## src/rtl/regwb_arbiter.sv

```systemverilog
// regwb_arbiter
//   Merges two register-file writeback streams (s0 = execute, s1 = memory)
//   onto a single register-file write port.
//   Each requester owns a one-entry holding buffer.
//   Buffered writes are arbitrated round-robin.
//   When both buffers target the same register, the older write wins so that
//   program order is preserved for that register.
//
// Ports
//   clk, rst                      clock; synchronous active-high reset
//   s0_valid/ready/rd_addr/rd_data  requester 0 offer (valid/ready handshake)
//   s1_valid/ready/rd_addr/rd_data  requester 1 offer
//   reg_write, rd_addr, rd_data   registered register-file write port
//   busy_mask                     per-register pending-write flags
//                                 (only with REGWB_BUSY_MASK_EN defined)
//
// Configuration
//   REGWB_BUSY_MASK_EN  adds the busy_mask output and its logic.

module regwb_arbiter #(
    parameter int DATA_W = 64
) (
    input  logic              clk,
    input  logic              rst,
    input  logic              s0_valid,
    output logic              s0_ready,
    input  logic [4:0]        s0_rd_addr,
    input  logic [DATA_W-1:0] s0_rd_data,
    input  logic              s1_valid,
    output logic              s1_ready,
    input  logic [4:0]        s1_rd_addr,
    input  logic [DATA_W-1:0] s1_rd_data,
    output logic              reg_write,
    output logic [4:0]        rd_addr,
    output logic [DATA_W-1:0] rd_data
`ifdef REGWB_BUSY_MASK_EN
    ,
    output logic [31:0]       busy_mask
`endif
);

    logic              buf0_valid, buf1_valid;
    logic [4:0]        buf0_addr,  buf1_addr;
    logic [DATA_W-1:0] buf0_data,  buf1_data;
    logic              rr_ptr;
    // Set when buffer 1 holds the older write; only meaningful while both are valid.
    logic              old1;

    logic grant0, grant1;
    logic acc0, acc1, load0, load1, stay0, stay1;

    // Arbitration
    always_comb begin
        grant0 = 1'b0;
        grant1 = 1'b0;
        if (buf0_valid && buf1_valid) begin
            if (buf0_addr == buf1_addr) begin
                // Same destination: order matters, age overrides round-robin.
                grant1 = old1;
                grant0 = !old1;
            end else begin
                grant1 = rr_ptr;
                grant0 = !rr_ptr;
            end
        end else begin
            grant0 = buf0_valid;
            grant1 = buf1_valid;
        end
    end

    // Ready depends only on state (and reset), never on the offer itself.
    // A buffer being drained this cycle can reload on the same edge.
    assign s0_ready = !rst && (!buf0_valid || grant0);
    assign s1_ready = !rst && (!buf1_valid || grant1);

    assign acc0  = s0_valid && s0_ready;
    assign acc1  = s1_valid && s1_ready;
    // Writes to x0 are accepted but dropped here.
    assign load0 = acc0 && (s0_rd_addr != 5'd0);
    assign load1 = acc1 && (s1_rd_addr != 5'd0);
    assign stay0 = buf0_valid && !grant0;
    assign stay1 = buf1_valid && !grant1;

    always_ff @(posedge clk) begin
        if (rst) begin
            buf0_valid <= 1'b0;
            buf0_addr  <= '0;
            buf0_data  <= '0;
            buf1_valid <= 1'b0;
            buf1_addr  <= '0;
            buf1_data  <= '0;
            rr_ptr     <= 1'b0;
            old1       <= 1'b0;
            reg_write  <= 1'b0;
            rd_addr    <= '0;
            rd_data    <= '0;
        end else begin
            if (load0) begin
                buf0_valid <= 1'b1;
                buf0_addr  <= s0_rd_addr;
                buf0_data  <= s0_rd_data;
            end else if (grant0) begin
                buf0_valid <= 1'b0;
            end

            if (load1) begin
                buf1_valid <= 1'b1;
                buf1_addr  <= s1_rd_addr;
                buf1_data  <= s1_rd_data;
            end else if (grant1) begin
                buf1_valid <= 1'b0;
            end

            // Age tracking.
            // A buffer loaded alongside a surviving entry is the younger one.
            // A simultaneous load treats buffer 1 as the older write.
            if (load0 && load1)
                old1 <= 1'b1;
            else if (load0 && stay1)
                old1 <= 1'b1;
            else if (load1 && stay0)
                old1 <= 1'b0;

            // Round-robin pointer moves only under contention, to the loser.
            if (buf0_valid && buf1_valid)
                rr_ptr <= grant0;

            reg_write <= grant0 || grant1;
            if (grant0) begin
                rd_addr <= buf0_addr;
                rd_data <= buf0_data;
            end else if (grant1) begin
                rd_addr <= buf1_addr;
                rd_data <= buf1_data;
            end
        end
    end

`ifdef REGWB_BUSY_MASK_EN
    always_comb begin
        busy_mask = '0;
        for (int r = 1; r < 32; r++) begin
            busy_mask[r] = (buf0_valid && (buf0_addr == 5'(r))) ||
                           (buf1_valid && (buf1_addr == 5'(r))) ||
                           (reg_write  && (rd_addr   == 5'(r)));
        end
    end
`endif

endmodule

```

## config.mk

```make
export PLATFORM = asap7
export DESIGN_NAME = regwb_arbiter
export DESIGN_NICKNAME = d
export VERILOG_FILES = /design/src/rtl/regwb_arbiter.sv
export SDC_FILE = /design/constraint.sdc
export NUM_CORES = 1
export LEC_CHECK = 0
export BUFFER_PORTS_ARGS = -buffer_cell BUFx2_ASAP7_75t_R
export CORE_MARGIN = 1
export CORE_UTILIZATION = 55
export CORNER = WC
export CTS_CLUSTER_SIZE = 14
export DETAILED_ROUTE_END_ITERATION = 8
export PLACE_DENSITY = 0.83
export SLEW_MARGIN = 5
export SYNTH_ARGS = -nofsm -noshare
export SYNTH_HDL_FRONTEND = slang
export SYNTH_SLANG_ARGS = --single-unit
```

## constraint.sdc

```tcl
# times in ps, capacitances in fF
create_clock -name clk -period 930 [get_ports clk]
set_clock_uncertainty 10 [all_clocks]
set_input_delay 46.5 -clock clk [delete_from_list [all_inputs] [get_ports clk]]
set_output_delay 46.5 -clock clk [all_outputs]
set_load 1 [all_outputs]
```

==> impl_metrics.ini, run 1 <==
[place]
dp.final_hpwl_mm = 1.775
io_buffers = 213
globalplace.congestion = 0.5392
place_area_um2 = 141.2

[worst_setup_path]
max_stage_delay_ps = 107
crit_required_ps = 874
path_cells = XNOR2x1 -> NAND3x2 -> OR3x2 -> AOI211x1 -> BUFx5 -> NOR2x1 -> BUFx2
critPathArrivalTime_ps = 625
cpLargestDelayFamily = buffers and inverters
cp_num_buf_inv = 2
reg2regPathDepth = 7
reg2reg_to = rd_data[9]
crit_fanout = 73
critPathLaunchType = flop
slowest_stage = BUFx5
r2r_start = buf0_addr[0]
critPathCaptureType = output pin
crit_type = flop to output pin
reg2reg_slack_ps = 259

[floorplanning]
fp.dieW_um = 18.47
core_um2 = 265.9
die_h_um = 18.47
die_area_um2 = 341.3
boundaryPins = 214
initial_core_util = 0.5612
rows = 60

[clock_network]
cts_tree = built
clkSlewWorstSetupHoldPaths_ps = 23
cts-root-buf = BUFx4
numCtsBuffers = 26
htree_levels = 1
post-cts-setup-buffers = 0
clock_sinks = 212
clk_path_buf_depth = 3
clock_latency_ps = 142

[layout]
final_common_cell = BUFx2
fin_util = 0.6484
nNetsFinal = 1620
final_cell_mix = BUFx2, DFFHQNx1, INVx1
drive_above_1_share = 0.5181
fin_area_um2 = 172.4
syn_to_final_growth_pct = 15.52
diodes = 0

[sta]
fin_setup_tns_ps = 0
max_freq_mhz = 1467
rsz0062_at_grt = false
maxSlewHeadroom = 0.08463
hold_viol_final = 0
worst_slew_pin_slew_ps = 292.9
slew_viol_final = 0
min_period_over_period = 0.7332
setup_violations = 0
min_period_ps = 681.9

[yosys]
synth-seq-cells = 212
yosysWarnings = 1
syn_area_um2 = 149.3
synth_ff_type = DFFHQNx1
yosysSeqAreaShare = 0.4142
postSynth.asyncResetShare = 0
yosysUniqueCellTypes = 30
synth_cells = 1170
syn_area_per_cell_um2 = 0.1276
syn_nets = 1312

[route]
vias = 11420
wl_m2_mm = 1.039
drc = 0
firstDrtPassIters = 4
via_per_inst = 7.093
post_drt_wl_per_cell_um = 2.087
drtAntennaViolNets = 0
drtIter0Drc = 336
postRouteWirelength_mm = 3.360
m4_length_um = 471
wl_m3_mm = 1.684

[power_and_ir_drop]
p_switching_mw = 0.1226
power.density_nw_per_um2 = 2921
max-vdd-ir-drop_mv = 2.027
pwr-share-clk = 0.318
p_leak_nw = 1983
power_mw = 0.5036
combinationalPowerShare = 0.201
power.share.switching = 0.2434
power.share.sequential = 0.481
p_int_mw = 0.3790

[worst_hold_path]
hold_start = rst
min_to = rr_ptr
worstHoldPathType = input port to flop
hold_depth = 5

[job]
maxCapViolations = 0

[global_route]
grt_pass1_wl_mm = 5.026
grt_max_degree = 88
grt_overflow_total = 0
grt_pass1_vias = 10390
grt_use_total = 0.1101

[run_status]
run_status = finished, final reports clean
[sequential cells by signal, summed over array words and instances (netlist names)]
signal,flops
old1,1
rr_ptr,1
rd_data,64
buf0_data,64
reg_write,1
buf1_addr,5
buf0_valid,1
buf1_data,64
buf0_addr,5
rd_addr,5
buf1_valid,1
[stage by stage]
step / std cells / hold WS, ps / setup slack, ps
6_report: 1610 / 7.737 / 248.1
5_1_grt: 1610 / 2.590 / 220.5
4_1_cts: 1515 / -33.94 / 252.5
3_5_place_dp: 1221 / 84.85 / 255.0
3_3_place_gp: 1221 / 84.13 / 264.1
2_1_floorplan: 1170 / 62.73 / 443.2
[metal layers]
layer / track usage / share of wire
M6: 0 / 0
M4: 0.03513 / 0.14
M5: 0.03487 / 0.049
M2: 0.2381 / 0.31
M3: 0.2288 / 0.50
M7: 0 / 0
[layout make-up]
cell class                 count  area (um^2)
sequential                   212        61.82
tap                          120        3.499
inverter                     145        6.386
fill                        1078        93.52
clock buffer                  40        5.759
timing repair buffer         575        42.11
multi-input combinational    518        52.85
[worst max path at each step]
stage / start / to / depth (start not counted)
2_1_floorplan: buf0_addr[1] / buf1_addr[0] / 9
3_3_place_gp: buf0_addr[1] / rd_data[15] / 7
3_5_place_dp: buf0_addr[0] / rd_data[0] / 7
4_1_cts: buf0_addr[1] / rd_data[0] / 7
5_1_grt: buf0_addr[0] / s1_ready / 7
6_report: buf0_addr[0] / s1_ready / 7
[synth_stat cells, types with 3 or more instances]
library cell	count	share of area
BUFx3	7	0.0041
OA211x2	139	0.11
XNOR2x1	3	0.0035
BUFx6f	69	0.067
INVx1	145	0.042
BUFx2	209	0.10
AO32x1	69	0.054
NOR2x1	4	0.0023
NAND2x1	140	0.082
AO21x1	69	0.040
OA21x2	5	0.0034
BUFx12f	8	0.014
DFFHQNx1	212	0.41
OR3x1	69	0.040
[logic make-up (layout without fill, tap and decap cells)]
family	after synthesis	after routing	share of synthesized area
xor+xnor	5	5	0.005666
buf+inv	440	760	0.2317
flops	212	212	0.4142
simple gates	224	224	0.1339
compound gates	289	289	0.2145
[power groups by stage]
| stage | Sequential, mW | Combinational, mW | Clock [mW] |
|---|---|---|---|
| after floorplan | 0.248 | 0.0845 | 0 |
| after global placement | 0.248 | 0.0770 | 0 |
| after detailed placement | 0.248 | 0.0778 | 0 |
| after CTS | 0.242 | 0.0935 | 0.160 |
| after global routing | 0.243 | 0.106 | 0.169 |
| final | 0.242 | 0.101 | 0.160 |
[worst reg2reg max path: stages, from the launching register on]
cell	delay (ps)
DFFHQNx1	100
XNOR2x1	58
NAND3x2	39
OA31x2	124
AND2x4	128
BUFx3	116
NAND2x1	35
AO32x1	53
[what timing repair did]
item | in CTS | in global routing
hold buffers | 254 | 95
endpoints found under the setup margin | 0 | 0
resized for setup | 0 | 0
hold endpoints to repair | 140 | 49
No activity file was read; power rests on OpenSTA's default activity.
==> inputs of run 2 (changes only) <==
- CORE_UTILIZATION: 55 -> 51
- PLACE_DENSITY: 0.83 -> 0.81
- clock period: 930 -> 550 ps (I/O delays scaled with it)
==> run 2 against run 1 <==
Effect of this change:
- final area grew 7.3%
- global-route usage down 0.51 points
- register-to-register slack worse by 240 ps
- utilization is 1.1 points lower
- first-iteration DRC count is 8.9% higher
- critical endpoint is now buf1_data[30]
- non-clock buffer count is 151 higher
- highest routed layer is now M7
==> impl_metrics.ini, run 2 (synthesis gave the netlist of run 1 again) <==
[run_status]
run_status = finished, final reports clean

[worst_setup_path]
critPathCaptureType = flop
cpLargestDelayFamily = buffers and inverters
critPathArrivalTime_ps = 652
crit_required_ps = 666
path_cells = XNOR2x1 -> NAND3x2 -> OR3x2 -> AOI211x1 -> BUFx12 -> BUFx2 -> OR3x1 -> BUFx2 -> OA211x2
reg2reg_slack_ps = 14
crit_fanout = 18
slowest_stage = DFFHQNx1
critPathLaunchType = flop
cp_num_buf_inv = 3
crit_path_start = buf1_addr[0]
cp.depth = 9
reg2regPathDepth = 9
max_stage_delay_ps = 91
reg2reg_to = buf1_data[30]
endpoint = buf1_data[30]
r2r_start = buf1_addr[0]
worst_path_most_repeated_cell = BUFx2
crit_type = flop to flop

[power_and_ir_drop]
power.share.sequential = 0.462
p_switching_mw = 0.2212
power.share.switching = 0.2502
power.density_nw_per_um2 = 4779
pwr-share-clk = 0.323
p_leak_nw = 2179
p_int_mw = 0.6606
max-vdd-ir-drop_mv = 2.205
combinationalPowerShare = 0.215

[sta]
hold_viol_final = 0
min_period_ps = 535.8
max_freq_mhz = 1867
setup_violations = 0
min_period_over_period = 0.9741
slew_viol_final = 0
holdWs_ps = 8.695
rsz0062_at_grt = true
maxSlewHeadroom = 0.1889
worst_slew_pin_slew_ps = 259.6
fin_ws_ps = 14.24

[route]
postRouteWirelength_mm = 3.783
drtIter0Drc = 366
wl_m3_mm = 1.946
firstDrtPassIters = 4
drtAntennaViolNets = 0
vias = 12250
via_per_inst = 6.914
wl_m2_mm = 1.186
m4_length_um = 441
drc = 0
post_drt_wl_per_cell_um = 2.135

[place]
place_area_um2 = 142.6
io_buffers = 213
place_ws_ps = 23.03
globalplace.congestion = 0.5556
dp.final_hpwl_mm = 1.804

[floorplanning]
initial_core_util = 0.5142
fp.dieW_um = 19.11
die_area_um2 = 365.1
boundaryPins = 214
core_um2 = 290.3
rows = 63
die_h_um = 19.11

[layout]
syn_to_final_growth_pct = 23.93
final_cell_mix = BUFx2, DFFHQNx1, INVx1
fin_area_um2 = 185.0
nNetsFinal = 1771
final_common_cell = BUFx2
fin_util = 0.6373
diodes = 0
top_regs = buf0_data x64, buf1_data x64, rd_data x64
n_fill_cell = 1144
drive_above_1_share = 0.5644

[clock_network]
cts_tree = built
htree_levels = 1
clock_sinks = 212
cts-root-buf = BUFx4
clkSlewWorstSetupHoldPaths_ps = 23
clk_path_buf_depth = 3
numCtsBuffers = 26
clock_latency_ps = 142

[global_route]
grt_overflow_total = 0
grt_pass1_vias = 10420
grt_max_degree = 142
grt_pass1_wl_mm = 5.062
grt_use_total = 0.1049

[worst_hold_path]
hold_depth = 5
worstHoldPathType = input port to flop

[job]
maxCapViolations = 0
-- run 2: cell types whose count changed in the layout (fill, tap and decap cells not counted), sizes merged --
cell / previous run / this run
BUF: 615 / 770
INV: 145 / 146
-- run 2: how the worst min path moves through the flow --
stage	start	to	slack, ps
after floorplan	rst	rr_ptr	44
after global placement	s0_rd_data[56]	buf0_data[56]	73
after detailed placement	s0_rd_data[35]	buf0_data[35]	74
after CTS	s1_rd_data[11]	buf1_data[11]	-55
after global routing	s0_rd_data[58]	buf0_data[58]	-2
final	s0_rd_data[24]	buf0_data[24]	9
-- run 2: layout make-up --
cell class	count	area, um^2	share of cell area
Sequential cell	212	61.82	0.3342
Timing Repair Buffer	726	53.98	0.2918
Multi-Input combinational cell	518	52.91	0.2860
Inverter	145	6.386	0.03452
Clock buffer	44	6.138	0.03318
Tap cell	126	3.674	0.01986
Clock inverter	1	0.07290	0.0003941
-- run 2: power groups by stage --
| stage | Clock, mW | Sequential [mW] | Combinational (mW) |
|---|---|---|---|
| 6_report | 0.285 | 0.409 | 0.190 |
| 5_1_grt | 0.298 | 0.410 | 0.198 |
| 2_1_floorplan | 0 | 0.419 | 0.142 |
| 3_3_place_gp | 0 | 0.419 | 0.131 |
| 3_5_place_dp | 0 | 0.420 | 0.132 |
| 4_1_cts | 0.285 | 0.408 | 0.162 |
-- run 2: through the flow --
| step | setup TNS (ps) | cells | power (mW) |
|---|---|---|---|
| 5_1_grt | -12.63 | 1772 | 0.9052 |
| 6_report | 0 | 1772 | 0.8839 |
| 3_5_place_dp | 0 | 1235 | 0.5521 |
| 4_1_cts | 0 | 1550 | 0.8544 |
| 3_3_place_gp | 0 | 1235 | 0.5505 |
| 2_1_floorplan | 0 | 1170 | 0.5606 |
-- run 2: routing by layer --
layer  share of wire  global-route usage  vias to the layer above
M1                 -                   -                     4647
M2              0.31              0.2201                     6354
M3              0.51              0.2281                     1030
M4              0.12             0.03128                      217
M5             0.054             0.02890                        2
M6                 0                   0                        2
M7           0.00079                   0                        -
-- run 2: worst register-to-register path, delay by kind of cell (launching register included) --
family	cells	stage delay [ps]
DFF	1	91
buffers and inverters	3	144
xor gates and xnor gates	1	50
and+or+nand+nor	3	138
AOI/OAI and AO/OA	2	87
-- run 2: timing repair --
action	CTS	global route
hold buffers	261	217
pin swaps	0	4
setup buffers	7	5
setup endpoints to repair	1	17
hold endpoints to repair	142	113
resized for setup	4	3
cloned	2	0
==> inputs of run 3 (changes only) <==
- PLACE_DENSITY: 0.81 -> 0.78
- SKIP_CTS_REPAIR_TIMING: not set -> 1
==> run 3 against run 2 <==
Effect of this change:
- the flow now finishes with violations (hold timing, setup timing)
- final area is 8.3% lower
- sequential cell count stayed put
- total power down 2.2%
- largest power group unchanged
==> impl_metrics.ini, run 3 (synthesis gave the netlist of run 1 again) <==
[layout]
diodes = 0
fin_area_um2 = 169.7
nNetsFinal = 1560
final_common_cell = BUFx2
final_cell_mix = BUFx2, DFFHQNx1, INVx1
top_regs = buf0_data x64, buf1_data x64, rd_data x64
syn_to_final_growth_pct = 13.70
drive_above_1_share = 0.5007
n_fill_cell = 1276

[route]
drtAntennaViolNets = 0
wl_m3_mm = 1.594
firstDrtPassIters = 4
wl_m2_mm = 1.132
drc = 0
post_drt_wl_per_cell_um = 2.106
drtIter0Drc = 276
highest-signal-layer = M5
m4_length_um = 424
vias = 11000
postRouteWirelength_mm = 3.286
via_per_inst = 7.054

[sta]
fin_ws_ps = -8.056
holdWs_ps = -50.84
slew_viol_final = 0
maxSlewHeadroom = 0.1623
rsz0062_at_grt = true
max_freq_mhz = 1792
min_period_over_period = 1.015
worst_slew_pin_slew_ps = 268.1
min_period_ps = 558.1
setup_violations = 5
hold_viol_final = 54

[floorplanning]
core_um2 = 290.3
initial_core_util = 0.5142
boundaryPins = 214
die_h_um = 19.11
fp.dieW_um = 19.11
die_area_um2 = 365.1
rows = 63

[power_and_ir_drop]
p_leak_nw = 1977
max-vdd-ir-drop_mv = 2.241
power.density_nw_per_um2 = 5096
power_mw = 0.8648

[worst_setup_path]
crit_type = flop to output pin
crit_fanout = 4
reg2regPathDepth = 8
reg2reg_slack_ps = -1
crit_required_ps = 513
critPathArrivalTime_ps = 521
critPathCaptureType = output pin
critPathLaunchType = flop

[global_route]
grt_use_total = 0.09144
grt_max_degree = 142
grt_overflow_total = 0
grt_pass1_vias = 8794
grt_pass1_wl_mm = 4.390

[place]
place_area_um2 = 143.2
io_buffers = 213
dp.final_hpwl_mm = 1.857
globalplace.congestion = 0.5401

[worst_hold_path]
hold_depth = 3
worstHoldPathType = input port to flop

[run_status]
violations = hold timing, setup timing
run_status = finished with violations

[clock_network]
cts_tree = built
cts-root-buf = BUFx4
clk_path_buf_depth = 3
clock_latency_ps = 143
htree_levels = 1
numCtsBuffers = 26
clock_sinks = 212
clkSlewWorstSetupHoldPaths_ps = 23

[job]
maxCapViolations = 0
-- run 3: cell type report --
class,instances,area [um^2],area share
Inverter,145,6.386,0.03763
Multi-Input combinational cell,518,52.93,0.3119
Tap cell,126,3.674,0.02165
Timing Repair Buffer,515,38.49,0.2268
Sequential cell,212,61.82,0.3643
Clock buffer,44,6.401,0.03772
-- run 3: worst max-delay path, stage by stage (launching register included) --
cell and delay, ps:
DFFHQNx1 97, XNOR2x1 52, NAND3x2 25, OR3x2 61, AOI211x1 51, BUFx6f 46
NOR2x2 14, BUFx3 30
-- run 3: through the flow --
| step | setup WS (ps) | TNS (ps) | cells | util | hold WS, ps |
|---|---|---|---|---|---|
| 2_1_floorplan | 63.25 | 0 | 1170 | - | 43.73 |
| 3_3_place_gp | 40.26 | 0 | 1244 | 0.4935 | 73.32 |
| 3_5_place_dp | 30.86 | 0 | 1244 | 0.4935 | 73.48 |
| 4_1_cts | -109.6 | -109.6 | 1288 | 0.5156 | -81.34 |
| 5_1_grt | -30.07 | -243.5 | 1560 | 0.5846 | -61.05 |
| 6_report | -8.056 | -9.783 | 1560 | 0.5846 | -50.84 |
-- run 3: layer usage --
metal / global-route usage / vias to the layer above
M3: 0.1733 / 884
M1: - / 4225
M2: 0.2181 / 5741
M6: 0 / 0
M5: 0.02519 / 0
M7: 0 / -
M4: 0.03204 / 154
-- run 3: final timing paths --
path                                       to           from
worst min-delay path             buf1_data[6]  s1_rd_data[6]
worst max-delay path                 s1_ready   buf0_addr[2]
worst min register to register     rd_addr[0]     rd_addr[0]
worst max register to register  buf1_data[52]   buf0_addr[2]
-- run 3: report_power, final --
| part | internal (mW) | leakage [nW] | switching [mW] |
|---|---|---|---|
| combinational | 0.0917 | 1270 | 0.0721 |
| sequential | 0.395 | 591 | 0.0136 |
| clock | 0.167 | 116 | 0.124 |
| total | 0.653 | 1980 | 0.210 |
